File: config.mk
export PLATFORM = asap7
export DESIGN_NAME = ctrl_pipeline
export DESIGN_NICKNAME = d
export VERILOG_FILES = /design/src/rtl/ctrl_pipeline.sv
export SDC_FILE = /design/constraint.sdc
export NUM_CORES = 1
export LEC_CHECK = 0
export BUFFER_PORTS_ARGS = -buffer_cell BUFx4_ASAP7_75t_R
export CAP_MARGIN = 0
export CORE_MARGIN = 1
export CORE_UTILIZATION = 35
export CORNER = BC
export DETAILED_ROUTE_END_ITERATION = 10
export HOLD_SLACK_MARGIN = 2.0
export PLACE_DENSITY = 0.57
export SLEW_MARGIN = 30
export SYNTH_ARGS = -nofsm -noshare
export SYNTH_HDL_FRONTEND = slang
export SYNTH_SLANG_ARGS = --single-unit
export TNS_END_PERCENT = 20
File: constraint.sdc
# times in ps, capacitances in fF
create_clock -name clk -period 210 [get_ports clk]
set_clock_uncertainty 20 [all_clocks]
set_input_delay 0 -clock clk [delete_from_list [all_inputs] [get_ports clk]]
set_output_delay 0 -clock clk [all_outputs]
set_load 2 [all_outputs]
File: src/rtl/ctrl_pipeline.sv
// ctrl_pipeline: carries decoded control and Rd through the E/M/W stages, handles stall/flush
// bubbles, computes the PC redirect in Execute and counts retired instructions.
module ctrl_pipeline #(
  parameter int RD_W  = 5,
  parameter int CNT_W = 32
) (
  input  logic             clk,
  input  logic             rst,
  input  logic             ValidD,
  input  logic             RegWriteD,
  input  logic [1:0]       ResultSrcD,
  input  logic             MemWriteD,
  input  logic             JumpD,
  input  logic             BranchD,
  input  logic [3:0]       ALUControlD,
  input  logic             ALUSrcD,
  input  logic [1:0]       MemStrobeD,
  input  logic [RD_W-1:0]  RdD,
  input  logic             StallE,
  input  logic             FlushE,
  input  logic             BranchTakenE,
  output logic [3:0]       ALUControlE,
  output logic             ALUSrcE,
  output logic [1:0]       ResultSrcE,
  output logic [RD_W-1:0]  RdE,
  output logic             PCSrcE,
  output logic             RegWriteM,
  output logic             MemWriteM,
  output logic [1:0]       MemStrobeM,
  output logic [1:0]       ResultSrcM,
  output logic [RD_W-1:0]  RdM,
  output logic             RegWriteW,
  output logic [1:0]       ResultSrcW,
  output logic [RD_W-1:0]  RdW,
  output logic [CNT_W-1:0] RetireCnt
);
  typedef struct packed {
    logic            v;
    logic            rw;
    logic [1:0]      rs;
    logic            mw;
    logic            j;
    logic            b;
    logic [3:0]      alu;
    logic            as;
    logic [1:0]      ms;
    logic [RD_W-1:0] rd;
  } e_t;
  typedef struct packed {
    logic            v;
    logic            rw;
    logic [1:0]      rs;
    logic            mw;
    logic [1:0]      ms;
    logic [RD_W-1:0] rd;
  } m_t;
  typedef struct packed {
    logic            v;
    logic            rw;
    logic [1:0]      rs;
    logic [RD_W-1:0] rd;
  } w_t;
  e_t e_q, e_d, d_in;
  m_t m_q, m_d;
  w_t w_q, w_d;
  logic [CNT_W-1:0] cnt_q, cnt_d;
  always_comb begin
    d_in = '{v: 1'b1, rw: RegWriteD, rs: ResultSrcD, mw: MemWriteD, j: JumpD, b: BranchD,
             alu: ALUControlD, as: ALUSrcD, ms: MemStrobeD, rd: RdD};
    e_d = FlushE ? '0 : StallE ? e_q : ValidD ? d_in : '0;
    // a stalled E instruction must not also advance, so M takes a bubble instead
    m_d = (StallE && !FlushE) ? '0 : '{v: e_q.v, rw: e_q.rw, rs: e_q.rs, mw: e_q.mw, ms: e_q.ms, rd: e_q.rd};
    w_d = '{v: m_q.v, rw: m_q.rw, rs: m_q.rs, rd: m_q.rd};
    cnt_d = cnt_q + CNT_W'(w_q.v);
  end
  always_ff @(posedge clk or posedge rst) begin
    if (rst) begin
      e_q   <= '0;
      m_q   <= '0;
      w_q   <= '0;
      cnt_q <= '0;
    end else begin
      e_q   <= e_d;
      m_q   <= m_d;
      w_q   <= w_d;
      cnt_q <= cnt_d;
    end
  end
  assign ALUControlE = e_q.alu;
  assign ALUSrcE     = e_q.as;
  assign ResultSrcE  = e_q.rs;
  assign RdE         = e_q.rd;
  assign PCSrcE      = e_q.v & (e_q.j | (e_q.b & BranchTakenE));
  assign RegWriteM   = m_q.rw;
  assign MemWriteM   = m_q.mw;
  assign MemStrobeM  = m_q.ms;
  assign ResultSrcM  = m_q.rs;
  assign RdM         = m_q.rd;
  assign RegWriteW   = w_q.rw;
  assign ResultSrcW  = w_q.rs;
  assign RdW         = w_q.rd;
  assign RetireCnt   = cnt_q;
endmodule

File: asap7_excerpts/config.mk
# Some lines of asap7/config.mk
# A value set with ?= is a default, which the design's own settings replace.
export DONT_USE_CELLS          = *x1p*_ASAP7* *xp*_ASAP7*
export DONT_USE_CELLS          += SDF* ICG*
export IO_PLACER_H             ?= M4
export IO_PLACER_V             ?= M5
export PLACE_DENSITY ?= 0.60
export MIN_ROUTING_LAYER       ?= M2
export MIN_CLK_ROUTING_LAYER   ?= M4
export MAX_ROUTING_LAYER       ?= M7
File: asap7_excerpts/tech.lef
# Some lines of asap7/lef/asap7_tech_1x_201209.lef
LAYER M2
  TYPE ROUTING ;
  DIRECTION HORIZONTAL ;
  WIDTH 0.018 ;
  PITCH 0.045 0.036 ;
END M2
LAYER M3
  TYPE ROUTING ;
  DIRECTION VERTICAL ;
  PITCH 0.036 ;
  WIDTH 0.018 ;
END M3
LAYER M4
  TYPE ROUTING ;
  DIRECTION HORIZONTAL ;
  PITCH 0.048 ;
  WIDTH 0.024 ;
END M4
LAYER M5
  TYPE ROUTING ;
  DIRECTION VERTICAL ;
  PITCH 0.048 ;
  WIDTH 0.024 ;
END M5
LAYER M6
  TYPE ROUTING ;
  DIRECTION HORIZONTAL ;
  PITCH 0.064 ;
  WIDTH 0.032 ;
END M6
LAYER M7
  TYPE ROUTING ;
  DIRECTION VERTICAL ;
  PITCH 0.064 ;
  WIDTH 0.032 ;
  TYPE ROUTING ;
  DIRECTION VERTICAL ;
END M7
# Some lines of asap7/lef/asap7sc7p5t_28_R_1x_220121a.lef
SITE asap7sc7p5t
  CLASS CORE ;
  SIZE 0.054 BY 0.270 ;
END asap7sc7p5t
File: asap7_excerpts/setRC.tcl
# Some lines of asap7/setRC.tcl
# Resistance in kohm and capacitance in fF, per um of wire. Final timing uses extracted values instead.
set_layer_rc -layer M2 -resistance 4.62311E-02 -capacitance 1.84542E-01
set_layer_rc -layer M3 -resistance 3.63251E-02 -capacitance 1.53955E-01
set_layer_rc -layer M4 -resistance 2.03083E-02 -capacitance 1.89434E-01
set_layer_rc -layer M5 -resistance 1.93005E-02 -capacitance 1.71593E-01
set_layer_rc -layer M6 -resistance 1.18619E-02 -capacitance 1.76146E-01
set_layer_rc -layer M7 -resistance 1.25311E-02 -capacitance 1.47030E-01
set_wire_rc -signal -resistance 3.23151E-02 -capacitance 1.73323E-01
set_wire_rc -clock -resistance 5.13971E-02 -capacitance 1.44549E-01
File: asap7_excerpts/cells.lib
/* An excerpt, not the whole library; the values are those that the flow read. It holds, for a
   selection of cell families, the type with the most total area after synthesis of the first run.
   It also covers part of the worst setup path after synthesis of the first run. Delay tables are
   given for some arcs of that path, cut to the rows and columns near its slews and loads. All files
   have the units and conditions of the first. Other cells, attributes and tables are omitted. */
/* asap7/lib/NLDM/asap7sc7p5t_AO_RVT_FF_nldm_211120.lib.gz */
library (asap7sc7p5t_AO_RVT_FF_nldm_211120) {
  delay_model : table_lookup;
  capacitive_load_unit (1,ff);
  leakage_power_unit : "1pW";
  time_unit : "1ps";
  voltage_unit : "1V";
  input_threshold_pct_fall : 50;
  input_threshold_pct_rise : 50;
  nom_temperature : 0;
  nom_voltage : 0.77;
  output_threshold_pct_fall : 50;
  output_threshold_pct_rise : 50;
  slew_lower_threshold_pct_fall : 10;
  slew_lower_threshold_pct_rise : 10;
  slew_upper_threshold_pct_fall : 90;
  slew_upper_threshold_pct_rise : 90;
  operating_conditions (PVT_0P77V_0C) {
    process : 1;
    temperature : 0;
    voltage : 0.77;
  }
  lu_table_template (delay_template_7x7_x1) {
    variable_1 : input_net_transition;
    variable_2 : total_output_net_capacitance;
  }
  cell (AO32x1_ASAP7_75t_R) {
    area : 0.11664;
    leakage_power () {
      value : 81.0493;
    }
    pin (Y) {
      direction : output;
      function : "(A1 * A2 * A3) + (B1 * B2)";
    }
    pin (A1) {
      direction : input;
      capacitance : 0.555933;
    }
    pin (A2) {
      direction : input;
      capacitance : 0.469737;
    }
    pin (A3) {
      direction : input;
      capacitance : 0.517448;
    }
    pin (B1) {
      direction : input;
      capacitance : 0.485909;
    }
    pin (B2) {
      direction : input;
      capacitance : 0.443089;
    }
  }
  cell (AOI21x1_ASAP7_75t_R) {
    area : 0.11664;
    pin (Y) {
      direction : output;
      function : "(!A1 * !B) + (!A2 * !B)";
      timing () {
        related_pin : "A2";
        timing_sense : negative_unate;
        timing_type : combinational;
        cell_rise (delay_template_7x7_x1) {
          index_1 ("5, 10, 20");
          index_2 ("0.36, 0.72");
          values ( \
            "6.61904, 7.57595", \
            "7.76555, 8.77546", \
            "9.39493, 10.5845" \
          );
        }
      }
    }
    pin (A1) {
      direction : input;
      capacitance : 1.23979;
    }
    pin (A2) {
      direction : input;
      capacitance : 1.08977;
    }
    pin (B) {
      direction : input;
      capacitance : 1.24162;
    }
  }
}
/* asap7/lib/NLDM/asap7sc7p5t_INVBUF_RVT_FF_nldm_220122.lib.gz */
library (asap7sc7p5t_INVBUF_RVT_FF_nldm_211120) {
  cell (BUFx2_ASAP7_75t_R) {
    area : 0.0729;
    leakage_power () {
      value : 86.9786;
    }
    pin (Y) {
      direction : output;
      function : "A";
    }
    pin (A) {
      direction : input;
      capacitance : 0.577042;
    }
  }
  cell (INVx1_ASAP7_75t_R) {
    area : 0.04374;
    leakage_power () {
      value : 32.6162;
    }
    pin (Y) {
      direction : output;
      function : "!A";
    }
    pin (A) {
      direction : input;
      capacitance : 0.683716;
    }
  }
}
/* asap7/lib/NLDM/asap7sc7p5t_SIMPLE_RVT_FF_nldm_211120.lib.gz */
library (asap7sc7p5t_SIMPLE_RVT_FF_nldm_250407) {
  lu_table_template (delay_template_7x7) {
    variable_1 : input_net_transition;
    variable_2 : total_output_net_capacitance;
  }
  cell (OR4x1_ASAP7_75t_R) {
    area : 0.10206;
    pin (Y) {
      direction : output;
      function : "(A) + (B) + (C) + (D)";
      timing () {
        related_pin : "C";
        timing_sense : positive_unate;
        timing_type : combinational;
        cell_fall (delay_template_7x7) {
          index_1 ("5, 10, 20");
          index_2 ("1.44, 2.88, 5.76");
          values ( \
            "27.8934, 32.5978, 40.5182", \
            "28.7735, 33.4832, 41.4054", \
            "30.5369, 35.2469, 43.1719" \
          );
        }
      }
      timing () {
        related_pin : "D";
        timing_sense : positive_unate;
        timing_type : combinational;
        cell_fall (delay_template_7x7) {
          index_1 ("10, 20");
          index_2 ("1.44, 2.88");
          values ( \
            "29.148, 33.85", \
            "30.6621, 35.3639" \
          );
        }
      }
    }
    pin (A) {
      direction : input;
      capacitance : 0.65693;
    }
    pin (B) {
      direction : input;
      capacitance : 0.613645;
    }
    pin (C) {
      direction : input;
      capacitance : 0.612334;
    }
    pin (D) {
      direction : input;
      capacitance : 0.630443;
    }
  }
  cell (OR4x2_ASAP7_75t_R) {
    area : 0.11664;
    pin (Y) {
      direction : output;
      function : "(A) + (B) + (C) + (D)";
      timing () {
        related_pin : "B";
        timing_sense : positive_unate;
        timing_type : combinational;
        cell_fall (delay_template_7x7) {
          index_1 ("20, 40");
          index_2 ("2.88, 5.76, 11.52");
          values ( \
            "36.2135, 41.4584, 50.0531", \
            "40.6596, 45.8911, 54.5205" \
          );
        }
      }
    }
    pin (A) {
      direction : input;
      capacitance : 0.656953;
    }
    pin (B) {
      direction : input;
      capacitance : 0.61397;
    }
    pin (C) {
      direction : input;
      capacitance : 0.611683;
    }
    pin (D) {
      direction : input;
      capacitance : 0.629715;
    }
  }
  cell (OR5x1_ASAP7_75t_R) {
    area : 0.11664;
    pin (Y) {
      direction : output;
      function : "(A) + (B) + (C) + (D) + (E)";
      timing () {
        related_pin : "E";
        timing_sense : positive_unate;
        timing_type : combinational;
        cell_fall (delay_template_7x7) {
          index_1 ("5, 10, 20, 40");
          index_2 ("1.44, 2.88");
          values ( \
            "34.6834, 39.835", \
            "35.5111, 40.6736", \
            "36.968, 42.1233", \
            "39.3605, 44.5211" \
          );
        }
      }
    }
    pin (A) {
      direction : input;
      capacitance : 0.56734;
    }
    pin (B) {
      direction : input;
      capacitance : 0.522478;
    }
    pin (C) {
      direction : input;
      capacitance : 0.520474;
    }
    pin (D) {
      direction : input;
      capacitance : 0.52088;
    }
    pin (E) {
      direction : input;
      capacitance : 0.561649;
    }
  }
  cell (XNOR2x2_ASAP7_75t_R) {
    area : 0.16038;
    cell_leakage_power : 154.365;
    leakage_power () {
      value : 154.365;
    }
    pin (Y) {
      direction : output;
      function : "(A * B) + (!A * !B)";
    }
    pin (A) {
      direction : input;
      capacitance : 1.08224;
    }
    pin (B) {
      direction : input;
      capacitance : 1.01434;
    }
  }
}
/* asap7/lib/NLDM/asap7sc7p5t_SEQ_RVT_FF_nldm_220123.lib */
library (asap7sc7p5t_SEQ_RVT_FF_nldm_220123) {
  lu_table_template (delay_template_7x7) {
    variable_1 : input_net_transition;
    variable_2 : total_output_net_capacitance;
  }
  cell (DFFASRHQNx1_ASAP7_75t_R) {
    area : 0.37908;
    leakage_power () {
      value : 190.671;
    }
    pin (QN) {
      direction : output;
      function : "IQN";
      timing () {
        related_pin : "CLK";
        timing_sense : non_unate;
        timing_type : rising_edge;
        cell_fall (delay_template_7x7) {
          index_1 ("5, 10, 20");
          index_2 ("2.88, 5.76, 11.52");
          values ( \
            "46.7566, 56.3899, 71.9257", \
            "48.2945, 57.9249, 73.4601", \
            "51.0991, 60.73, 76.2625" \
          );
        }
      }
    }
    pin (CLK) {
      direction : input;
      capacitance : 0.503152;
    }
    pin (D) {
      direction : input;
      capacitance : 0.623429;
    }
    pin (RESETN) {
      direction : input;
      capacitance : 0.802909;
    }
    pin (SETN) {
      direction : input;
      capacitance : 1.16446;
    }
    ff (IQN,IQNN) {
      clear : "!SETN";
      clocked_on : "CLK";
      next_state : "!D";
      preset : "!RESETN";
    }
  }
}
Use of the excerpt's cells after synthesis of the first run
Instances and area
  DFFASRHQNx1: count 72, area of all instances 27.294 um^2
  INVx1: count 75, area of all instances 3.280 um^2
  BUFx2: count 33, area of all instances 2.406 um^2
  XNOR2x2: count 15, area of all instances 2.406 um^2
  AO32x1: count 18, area of all instances 2.100 um^2
  OR4x1: count 8, area of all instances 0.816 um^2
  AOI21x1: count 5, area of all instances 0.583 um^2
  OR4x2: count 4, area of all instances 0.467 um^2
  OR5x1: count 4, area of all instances 0.467 um^2
  other types (14): count 61, area of all instances 5.774 um^2
  all cells: count 295, area of all instances 45.592 um^2

Cell delays on the worst setup path before layout of the first run
Ideal clock, no wire load.
Start of the path
  path type: register -> register
  clock arrival at the launching flip-flop: 0.0 ps
Arcs
  DFFASRHQNx1: arc CLK -> QN, edge in and out rise -> fall, slew at the input 0.0 ps, fanout 5, load 3.95 fF, cell delay 48.8 ps, arrival at the output 48.8 ps
  OR4x2: arc B -> Y, edge in and out fall -> fall, slew at the input 31.9 ps, fanout 5, load 4.31 fF, cell delay 41.4 ps, arrival at the output 90.2 ps
  OR5x1: arc E -> Y, edge in and out fall -> fall, slew at the input 19.8 ps, fanout 3, load 1.84 fF, cell delay 38.4 ps, arrival at the output 128.6 ps
  OR4x1: arc C -> Y, edge in and out fall -> fall, slew at the input 17.6 ps, fanout 2, load 1.73 fF, cell delay 31.1 ps, arrival at the output 159.6 ps
  OR4x1: arc D -> Y, edge in and out fall -> fall, slew at the input 15.3 ps, fanout 2, load 1.72 fF, cell delay 30.9 ps, arrival at the output 190.5 ps
  AOI21x1: arc A2 -> Y, edge in and out fall -> rise, slew at the input 15.4 ps, fanout 1, load 0.62 fF, cell delay 9.4 ps, arrival at the output 200.0 ps
At the end point
  arrival: 200.0 ps
  required time: 174.8 ps
  setup slack: -25.1 ps

==> results.txt, run 1 <==
The most used flip-flop cell after synthesis is DFFASRHQNx1. For the finished layout, the period the worst path requires is between 200 and 250 ps. The CTS clock-pin slew for the worst setup and hold paths is roughly 18 ps.

The worst hold path belongs to the class in -> reg. The cell area after synthesis is 45.6 um^2. The setup slack after placement came out at -16.4 ps. The number of DRC markers after the initial detailed-route iteration came out at just over 90. Setup violations remaining at the end of the flow were counted as 15. The detailed router put a total of between 300 and 400 um of wire on M2.

The final layout contains routed wiring with a total length of around 980 um. The number of max-slew violations in the final report came to 0. The sum of net half-perimeters after detailed placement is roughly 660 um. The share of the Yosys chip area taken by registers is 0.599. The peak supply drop is between 4 and 5 mV. At the end of routability-driven placement, the weighted congestion stood at ~0.53. The routed wirelength normalized by instance count is around 1.5 um. The count of distinct cell types in the synthesized netlist came out at 23.

In the final layout, the share of cells above drive strength 1 is 0.487. The post-synthesis sequential element count is 72. In the routed design, unresolved DRC markers number 0. The most numerous cell on the critical path is OR3x1. For this run, the slowest stage of the critical path takes 44 ps.

In the post-synthesis netlist, the biggest area contributors are DFFASRHQNx1 60%, INVx1 7.2%, BUFx2 5.3%, XNOR2x2 5.3%, AO32x1 4.6%. Across the run, the number of max-cap violations was 0. After layout, the worst setup slack is -12.8 ps. The type of the setup path with the least slack is reg -> reg. After detailed routing, the M3 layer carries ~510 um of wire. The global-route wire length before repair is 1640 um. The number of nets in the layout is roughly 590. Timing would allow up to 4490 MHz.

The signal on the critical path passes through OR5x1 > OR3x2 > OR3x1 > BUFx6f > OR3x1 > AOI21x1. The overall fraction of global-route tracks in use is 0.0717. The number of global-route vias before repair is 3,601. The number of sinks on the clock net is 72. The worst setup path is captured at a flop. The relative slew slack is 0.763.

In this run the worst path has a maximum fanout of 8. At the pin with the least slew margin, the transition time is approximately 76 ps. The data arrival time at the worst-slack endpoint came out at between 200 and 250 ps. The synthesized area divided by synthesized cell count is between 0.15 and 0.2 um^2. The buffer levels on the longest clock path is 2. Sorting the synthesized cells by how often they occur yields 75 x INVx1, 72 x DFFASRHQNx1, 33 x BUFx2. The fraction of synthesis flops using an asynchronous set or reset pin came out at 1.00. In this run the horizontal extent of the chip is between 10 and 15 um. In this run, CTS created clock tree buffers numbering 9. TritonCTS built the clock tree. Entering global routing, the biggest net connects 33 pins. The M4 wire length came out at approximately 110 um. The core area is ~130 um^2. The post-route fraction of the period consumed by the critical path came out at 1.06.

The highest layer touched by signal routing is M5. Setup repair after global routing could not meet its margin everywhere. For this run, the share of the core covered by cells in the final layout is 0.562. The detail route stage leaves a number of antenna-violating nets equal to 0. After routing the design area is about 70 um^2. The worst endpoint required time is roughly 220 ps. The total power after layout came out at roughly 1.1 mW. Relative to the synthesized area, the layout overhead comes to 54.7%.

The portion of synthesized cell area occupied by the leading cell type came out at 0.599. After technology mapping, the gate count stands at between 200 and 300. The routed layout has about 3,500 vias. The repair_antennas step left the layout with diodes totalling 0. The checks that failed: negative setup slack. In this run the power density over the cells is 15,100 mW/mm^2. For this run, the number of Yosys warnings is 1. Of all cell types, the one taking the most synthesized area is DFFASRHQNx1. The leakage power is about 38 nW. The total iterations of the first detailed-routing run is 4. On the critical path, the stage with the largest delay is an instance of DFFASRHQNx1.

The kind of start point of the critical path is a flop. The run finished, with violations left. The count of pins on the block boundary came out at 88.

The remaining global-route overflow came out at 0. The die outline height is 13.4 um. By instance count, the leading cell after synthesis is INVx1. The root buffer cell chosen for the clock tree is BUFx4. The post-place instance area came out at between 60 and 70 um^2. The post-detailed-route via-to-cell ratio is 5.39. The number of cell rows is a little over 40.

The die outline area came out at 180 um^2. The total of buffers placed on input and output ports is just under 90. Final hold analysis gives a worst-case slack of 4.24 ps. The latest clock arrival within the worst-skew pair is 47 ps. The register-to-register setup slack came out at -13 ps. The H-tree depth came out at 3.

The initial standard-cell utilization of the core came out at 0.363. The final hold violation count came out at 0.
==> cells in the final DEF (no fill, tap or decap) <==
master	n
INVx2	1
BUFx12	5
AO21x1	2
OAI21x1	4
OR3x2	1
TIEHIx1	72
NOR3x1	1
OR2x2	4
OR3x1	14
BUFx3	36
INVx1	74
OA21x2	5
DFFASRHQNx1	72
BUFx4	96
XNOR2x2	15
XNOR2x1	1
OA22x2	1
OR4x1	8
AND3x1	2
XOR2x2	1
BUFx6f	3
AND2x2	6
NOR2x1	17
OR4x2	4
OR5x1	4
BUFx2	101
AO32x1	18
AOI21x1	5
==> report_power, final <==
group / total, mW / switching [mW] / leakage, nW / internal (mW)
combinational: 0.258 / 0.107 / 28.4 / 0.151
sequential: 0.364 / 0.0144 / 7.36 / 0.350
clock: 0.443 / 0.176 / 1.87 / 0.268
total: 1.07 / 0.297 / 37.7 / 0.769
==> repair_timing <==
action | in CTS | in global routing
setup endpoints to repair | 14 | 15
cloned | 0 | 0
hold buffers | 100 | 0
pin swaps | 9 | 4
hold endpoints to repair | 103 | 0
resized for setup | 1 | 0
setup buffers | 1 | 2
==> flip-flops by register name, indices dropped and copies added, names as in the netlist <==
name / flops
w_q: 1
RdM: 5
RdE: 5
ALUControlE: 4
RegWriteM: 1
m_q: 1
ResultSrcE: 2
ALUSrcE: 1
RetireCnt: 32
RegWriteW: 1
MemWriteM: 1
RdW: 5
ResultSrcW: 2
MemStrobeM: 2
ResultSrcM: 2
e_q: 7
==> worst max-delay path: cells and delay by family (launching register included) <==
family / cells / cell delay, ps
and+or+nand+nor: 4 / 119
DFF: 1 / 44
buffers and inverters: 1 / 17
AOI/OAI and AO/OA: 1 / 9
==> per-stage QoR <==
stage / std cells / setup TNS (ps)
after global routing: 655 / -225
after CTS: 653 / -115
after floorplan: 366 / -151
final: 655 / -109
after global placement: 537 / -94.3
after detailed placement: 537 / -118
==> worst paths after layout <==
kind / startpoint / to / depth (start not counted)
setup / recovery: RetireCnt[6] / RetireCnt[23] / 6
hold / removal: StallE / e_q[18] / 5
setup reg to reg: RetireCnt[6] / RetireCnt[23] / 6
hold reg to reg: m_q[11] / w_q[8] / 1
max in group asynchronous: rst / RdE[4] / 7
min in group asynchronous: rst / RetireCnt[23] / 7
==> layer usage <==
layer,up-vias,global-route usage
M5,0,0.0296
M2,1883,0.133
M4,53,0.0379
M6,0,0
M1,1378,-
M3,215,0.152
M7,-,0
==> layout make-up <==
type                            count  area (um^2)
Timing Repair Buffer              226         19.8
Tie cell                           72         3.15
Inverter                           75         3.30
Multi-Input combinational cell    113         12.5
Clock buffer                       15         2.16
Tap cell                           82         2.39
Fill cell                         622         55.0
Sequential cell                    72         27.3
==> kinds of logic after synthesis <==
logic type      share of synthesized area
compound gates                     0.0873
other cells                      0.000959
buf+inv                             0.127
flops                               0.599
simple gates                        0.126
xor+xnor                           0.0601
Power figures use the tool's default switching activity.
==> run 2: changes to the inputs <==
Settings changed: CORE_UTILIZATION 35 to 49, PLACE_DENSITY 0.57 to 0.75, REMOVE_ABC_BUFFERS from default to 1, SETUP_SLACK_MARGIN from default to 2.0.
==> run 2 against run 1 <==
The run still ends with negative setup slack unresolved. Sequential cell count unchanged. Power fell by 11%. Cell count did not move. Hold slack better by 1.0 ps. Sequential share of layout area is essentially flat. Critical path depth decreased by 1.
==> results.txt, run 2 (synthesis gave the netlist of run 1 again) <==
The run finished, with violations left. The final reports fail on negative setup slack. The tree built by TritonCTS fans out to 72 sinks. The clock tree synthesis step divided the H-tree into 3 levels. The total iterations of the first detailed-routing run came out at 4. Once layout is done, the placed cells without fillers occupy between 70 and 80 um^2. The share of total power dissipated in the clock network is 0.348. The die outline height came out at ~12 um. The clock tree from TritonCTS is built. The count of buffers added on input and output ports is slightly below 90. The fraction of final layout cells with drive strength greater than 1 is 0.499. The register-to-register setup slack is -15 ps. The worst hold path depth is 7.

The post-route fraction of the period consumed by the critical path came out at 1.07. The number of max-slew violations in the final report came out at 0. The number of cells on the worst reg-to-reg path is 5. The final core utilization came out at 0.776. The min-delay analysis places its worst path in the category in -> reg. STA classifies the critical path startpoint as a flop. The most numerous cell on the critical path is OR3x2. The amount of wire on M3 after detailed routing came out at 576 um. The sum of net half-perimeters after detailed placement came out at 645 um. The highest cell delay on the worst timing path is roughly 47 ps. At the later pin of the worst-skew pair, clock insertion delay measures slightly below 50 ps. The floorplan has 35 rows. The floorplan step set the die width to roughly 12 um. The proportion of power drawn by flip-flops and latches is 0.385.

The transition time at the pin with the least slew margin came out at approximately 90 ps. The largest individual stage delay along the critical path comes from the cell DFFASRHQNx1. Once routing completed, OpenROAD measured the worst setup slack at -15.2 ps. The final instance count without filler cells is ~660. In the routed design, unresolved DRC markers number 0. After detailed routing, the average wire length per cell comes to 1.64 um.

The overall fraction of global-route tracks in use is 0.102. The die outline area came out at 136 um^2. The setup path with the least slack is of type reg -> reg. The register with the most flip-flops in the layout has 32 of them. Traced cell by cell, the critical path runs through OR5x1 > OR3x2 > OR3x2 > BUFx3 > XNOR2x2.

The leakage power came out at around 38 nW. The post-detailed-route count of antenna-violating nets is 0. The initial standard-cell utilization of the core is 0.502. The count of pins on the block boundary is 88. At the end of the flow, the number of nets in the layout was 604. Of the total power, the share spent switching nets is 0.357.

Setup violations remaining at the end of the flow were counted as 17. The power per unit of standard cell area came out at ~13,000 mW/mm^2. The maximum fanout encountered on the critical timing path is 8.

The critical register-to-register path startpoint is RetireCnt[5]. The number of CTS-inserted buffers is 9. The number of global-route vias before repair came out at 3,740. The hold-critical path endpoint is e_q[12]. The shortest period the worst path allows came out at about 230 ps.

Setup repair after global routing could not meet its margin everywhere. The final hold violation count came out at 0. In this run the cell area measured after placement is between 60 and 70 um^2. The total power after layout came out at 0.945 mW. The pin count of the biggest net entering global routing is 31. The number of antenna diodes in the final layout is 0. The routed length on M2 came out at about 330 um. The number of DRC markers after the initial detailed-route iteration is between 70 and 80. The global placement routability congestion is slightly above 0.5. The part of the power in combinational logic is 0.267. The library cell used most frequently in the layout, excluding fill and tap cells, is BUFx2. The kind of end point of the critical path is a flop.

The post-detailed-route via-to-cell ratio came out at between 5 and 6. IR analysis of the VDD net gives a maximum drop of between 5 and 6 mV. Fill cells in the final layout number 458.

The core area came out at around 90 um^2. The max capacitance violation total came out at 0. The global-route wire length before repair came out at 1750 um. The maximum operating frequency is approximately 4400 MHz. Detailed routing placed a total of approximately 87 um of wire on M4.

The overall routed net length came out at 1070 um. The worst endpoint required time came out at approximately 220 ps. The cell count after placement is 530.

The internal power of the cells came out at approximately 0.61 mW. Clock-pin slew was measured on the worst setup and hold paths at around 32 ps. The area growth from synthesis to layout is 54.7%. Leaving out fill and tap cells, the most frequent cells in the layout are 114 x BUFx2, 87 x BUFx4, 74 x INVx1. The clock passes through at most 2 buffers. The area taken by flip-flops and latches came out at 27.3 um^2. The relative slew slack is 0.718. Summed over all layers, the global routing overflow is 0.

The power spent charging and discharging nets is 0.338 mW. The data arrival time at the worst-slack endpoint came out at ~240 ps. The library cell used as clock root buffer is BUFx2. Summing over every cut layer, the via total after detailed routing is 3,676. Summing all multi-input logic gate instances after layout gives approximately 13 um^2.

The startpoint identified for the worst hold timing path is BranchD. The endpoint identified for the worst register-to-register timing path is RetireCnt[21].
run 2: timing repair:
| item | in CTS | in global routing |
|---|---|---|
| hold endpoints to repair | 103 | 0 |
| gates resized for setup | 2 | 0 |
| setup endpoints to repair | 19 | 19 |
| hold buffers | 105 | 0 |
| pin swaps | 10 | 15 |
| setup buffers | 2 | 2 |
run 2: layout make-up:
type / count / area share
sequential: 72 / 0.387
timing repair buffer: 237 / 0.291
multi-input combinational: 113 / 0.177
inverter: 75 / 0.0467
tie: 72 / 0.0447
tap: 70 / 0.0289
clock buffer: 10 / 0.0126
clock inverter: 6 / 0.0114
run 2: metrics by stage:
| step | TNS [ps] | hold WS (ps) | worst slack, ps |
|---|---|---|---|
| 6_report | -157 | 5.27 | -15.2 |
| 5_1_grt | -241 | 3.86 | -20.3 |
| 4_1_cts | -149 | 3.61 | -16.0 |
| 3_5_place_dp | -178 | -0.765 | -22.1 |
| 3_3_place_gp | -117 | -0.871 | -16.6 |
| 2_1_floorplan | -183 | -18.4 | -25.2 |
run 2: worst max path at each step:
stage               slack (ps)            end     startpoint  cells past startpoint
detailed placement         -22  RetireCnt[23]   RetireCnt[5]                      5
CTS                        -16  RetireCnt[23]   RetireCnt[6]                      5
global placement           -17  RetireCnt[23]   RetireCnt[6]                      5
finish                     -15  RetireCnt[21]   RetireCnt[5]                      5
global route               -20  RetireCnt[23]   RetireCnt[5]                      5
floorplan                  -25  RetireCnt[29]  RetireCnt[22]                      5
run 2: critical path: cells and delay by family, from the launching register on:
| kind | cells | cell delay [ps] |
|---|---|---|
| buf+inv | 1 | 18 |
| flops | 1 | 47 |
| xor+xnor | 1 | 19 |
| simple gates | 3 | 106 |
run 2: per-layer routing:
layer | vias to the layer above | share of wire | track usage
M1 | 1401 | - | -
M2 | 1960 | 0.31 | 0.191
M3 | 239 | 0.54 | 0.229
M4 | 76 | 0.081 | 0.0251
M5 | 0 | 0.070 | 0.0502
M6 | 0 | 0 | 0
M7 | - | 0 | 0
run 2: power groups by stage:
stage	clock (mW)	combinational (mW)	sequential, mW
floorplan	0	0.0951	0.381
finish	0.329	0.253	0.364
detailed placement	0	0.207	0.374
CTS	0.327	0.249	0.363
global placement	0	0.206	0.373
global route	0.345	0.264	0.365
==> run 3: changes to the inputs <==
Settings changed: BUFFER_PORTS_ARGS -buffer_cell BUFx4_ASAP7_75t_R to default, CORE_UTILIZATION 49 to 50, DONT_BUFFER_PORTS from default to 1, PLACE_DENSITY 0.75 to 0.82.
==> run 3 against run 2 <==
The flow still finishes with violations (negative setup slack). Die area decreased by 1.7%. Final area down 9.0%. Setup slack improved by 1.7 ps. Cell count shrank 7.9%. Register-to-register slack gained 2 ps. Sequential cell count did not move. Critical endpoint is now RetireCnt[23]. Largest power group unchanged.
==> results.txt, run 3 (synthesis gave the netlist of run 1 again) <==
The transition time at the pin with the least slew margin came out at about 90 ps. The number of CTS-inserted buffers is 9. Dividing the detail-routed wire length by the instance count gives ~1.6 um. The count of cells in the finished layout, fillers not included, comes to between 600 and 700. Leaving out fill and tap cells, the most frequent cells in the layout are 152 x BUFx2, 74 x INVx1, 72 x DFFASRHQNx1, 72 x TIEHIx1, 40 x BUFx3. The signal on the critical path passes through OR5x1 > OR3x2 > OR3x2 > OR3x1 > AOI21x1.

The worst setup path is captured at a flop. The remaining global-route overflow came out at 0. Compared with the post-synthesis result, the final layout area differs by 40.8%. The post-place instance area came out at 51.6 um^2. Prior to clock tree synthesis, the placed netlist has a worst setup slack of -18.4 ps. The CTS clock-pin slew for the worst setup and hold paths is a little over 30 ps. The largest single stage delay on the critical path is about 46 ps.

The total iterations of the first detailed-routing run came out at 4. The register with the most flip-flops in the layout has 32 of them. The tree is rooted in a BUFx2. The worst setup path is launched from a flop. The area taken by flip-flops and latches is ~27 um^2. The final reports fail on negative setup slack.

Setup repair after global routing could not meet its margin everywhere. Data on the critical path is required at its endpoint by approximately 220 ps. The number of cells on the worst reg-to-reg path came out at 5.

During placement, the flow inserted port buffers numbering 0. The number of cell rows is 35. The sum of net half-perimeters after detailed placement came out at slightly above 600 um. For this block, the initial DRC count from the detailed router was a little under 90. The cell count after placement came out at 439.

The data arrival time at the worst-slack endpoint is 236 ps. The type of the setup path with the least slack is reg -> reg. The maximum fanout encountered on the critical timing path came out at 7. The power per unit of standard cell area is 14,300 mW/mm^2. The part of the power in combinational logic is 0.225.

The post-detailed-route via-to-cell ratio came out at around 5.7. The clock tree from TritonCTS is built. The proportion of power drawn by flip-flops and latches is 0.395.

For this configuration, the core starts out at a cell density of 0.508. The routed design has between 900 and 1000 um of wire. From left edge to right edge, the die measures 11.5 um.

The min-delay analysis places its worst path in the category in -> reg. The global-route wire length before repair came out at roughly 1500 um. The remaining routing DRC violations is 0. The count of pins on the block boundary is 88. The global placement routability congestion is about 0.52. The final core utilization came out at 0.715. The final worst-path setup slack came out at -13.5 ps. The power spent charging and discharging nets is 0.303 mW. The diode insertion count for antenna repair came out at 0.

The shortest period the worst path allows came out at 224 ps. The worst hold path depth came out at 7. The number of global-route vias before repair is 3,329. CTS saw 72 sinks. The most common cell after layout, fill and taps aside is BUFx2. Once layout is done, the placed cells without fillers occupy 64.2 um^2.

The flow ran to the end, but the final reports show violations. The relative slew slack came out at 0.720. The peak supply drop is approximately 4.7 mV. Entering global routing, the biggest net connects 46 pins.

The fraction of final layout cells with drive strength greater than 1 came out at 0.450. The buffer levels on the longest clock path is 2. The number of nets in the layout is around 550. The switching part of the total came out at 0.330.

The leakage power came out at 32.0 nW. The latest clock arrival within the worst-skew pair came out at 47 ps. After floorplanning, the core was sized to cover around 90 um^2. The cell that appears most often on the critical path is OR3x2.

The final hold violation count is 0. The H-tree depth is 3. The part of the power in the clock network is 0.380. The number of max-slew violations in the final report is 0. Timing would allow up to ~4500 MHz. The standard cell with the maximum stage delay on the critical path is DFFASRHQNx1.

Across the run, the number of max-cap violations was 0. The total area of multi-input combinational cells came out at ~13 um^2. The number of inserted filler cells in the final layout came out at about 430.

The die outline area came out at approximately 130 um^2. The die outline height came out at between 10 and 15 um. The overall fraction of global-route tracks in use came out at 0.0892. The post-detailed-route count of antenna-violating nets came out at 0.

The internal power of the cells is 0.616 mW. The via count of the routed design is ~3,400. Setup violations remaining at the end of the flow were counted as 15. Of the available clock period, the critical path in the final layout requires 1.06. The total power after layout is 0.919 mW.
run 3: cell types whose count changed in the layout (fill, tap and decap cells not counted), moves of 3 or more:
cell   delta
BUFx8     +3
BUFx2    +38
INVx5     -4
BUFx3     -4
BUFx4    -87
INVx4     +3
run 3: final timing paths:
kind | from | to | slack [ps]
worst max register to register | RetireCnt[6] | RetireCnt[23] | -14
min in group asynchronous | rst | e_q[5] | 9
max in group asynchronous | rst | RetireCnt[10] | 121
worst max-delay path | RetireCnt[6] | RetireCnt[23] | -14
worst min-delay path | RdD[1] | RdE[1] | 4
worst min register to register | m_q[11] | w_q[8] | 13
run 3: layer usage:
metal	share of wire	routed length [um]	GRT usage	up-vias
M7	0	0	0	-
M2	0.30	296	0.173	1843
M4	0.10	100	0.0294	70
M1	-	-	-	1298
M5	0.058	57	0.0379	0
M6	0	0	0	0
M3	0.54	533	0.195	237
run 3: layout make-up:
cell class | instances | share of cell area
Inverter | 75 | 0.0513
Timing Repair Buffer | 185 | 0.221
Sequential cell | 72 | 0.425
Clock inverter | 3 | 0.00409
Tap cell | 70 | 0.0318
Tie cell | 72 | 0.0491
Clock buffer | 13 | 0.0220
Multi-Input combinational cell | 113 | 0.195
run 3: metrics by stage:
stage	hold WS [ps]	setup TNS (ps)
finish	3.80	-131
detailed placement	-18.1	-143
global route	1.83	-198
global placement	-18.3	-112
CTS	-46.5	-126
floorplan	-18.4	-183
run 3: power groups by stage:
| stage | Combinational (mW) | Clock, mW | Sequential [mW] |
|---|---|---|---|
| finish | 0.207 | 0.349 | 0.363 |
| global route | 0.217 | 0.367 | 0.365 |
| CTS | 0.189 | 0.350 | 0.363 |
| detailed placement | 0.144 | 0 | 0.374 |
| global placement | 0.144 | 0 | 0.373 |
| floorplan | 0.0951 | 0 | 0.381 |
run 3: what timing repair did:
| action | CTS | global route |
|---|---|---|
| setup endpoints to repair | 17 | 19 |
| gates resized for setup | 2 | 0 |
| hold buffers | 103 | 40 |
| endpoints found under the hold margin | 103 | 16 |
| setup buffers | 3 | 2 |
| pin swaps | 10 | 13 |
run 3: worst max-delay path, delay by kind of cell (launching register included):
family | cells | cell delay [ps]
AO/OA/AOI/OAI | 1 | 9
flip-flops | 1 | 46
AND/OR/NAND/NOR | 4 | 135
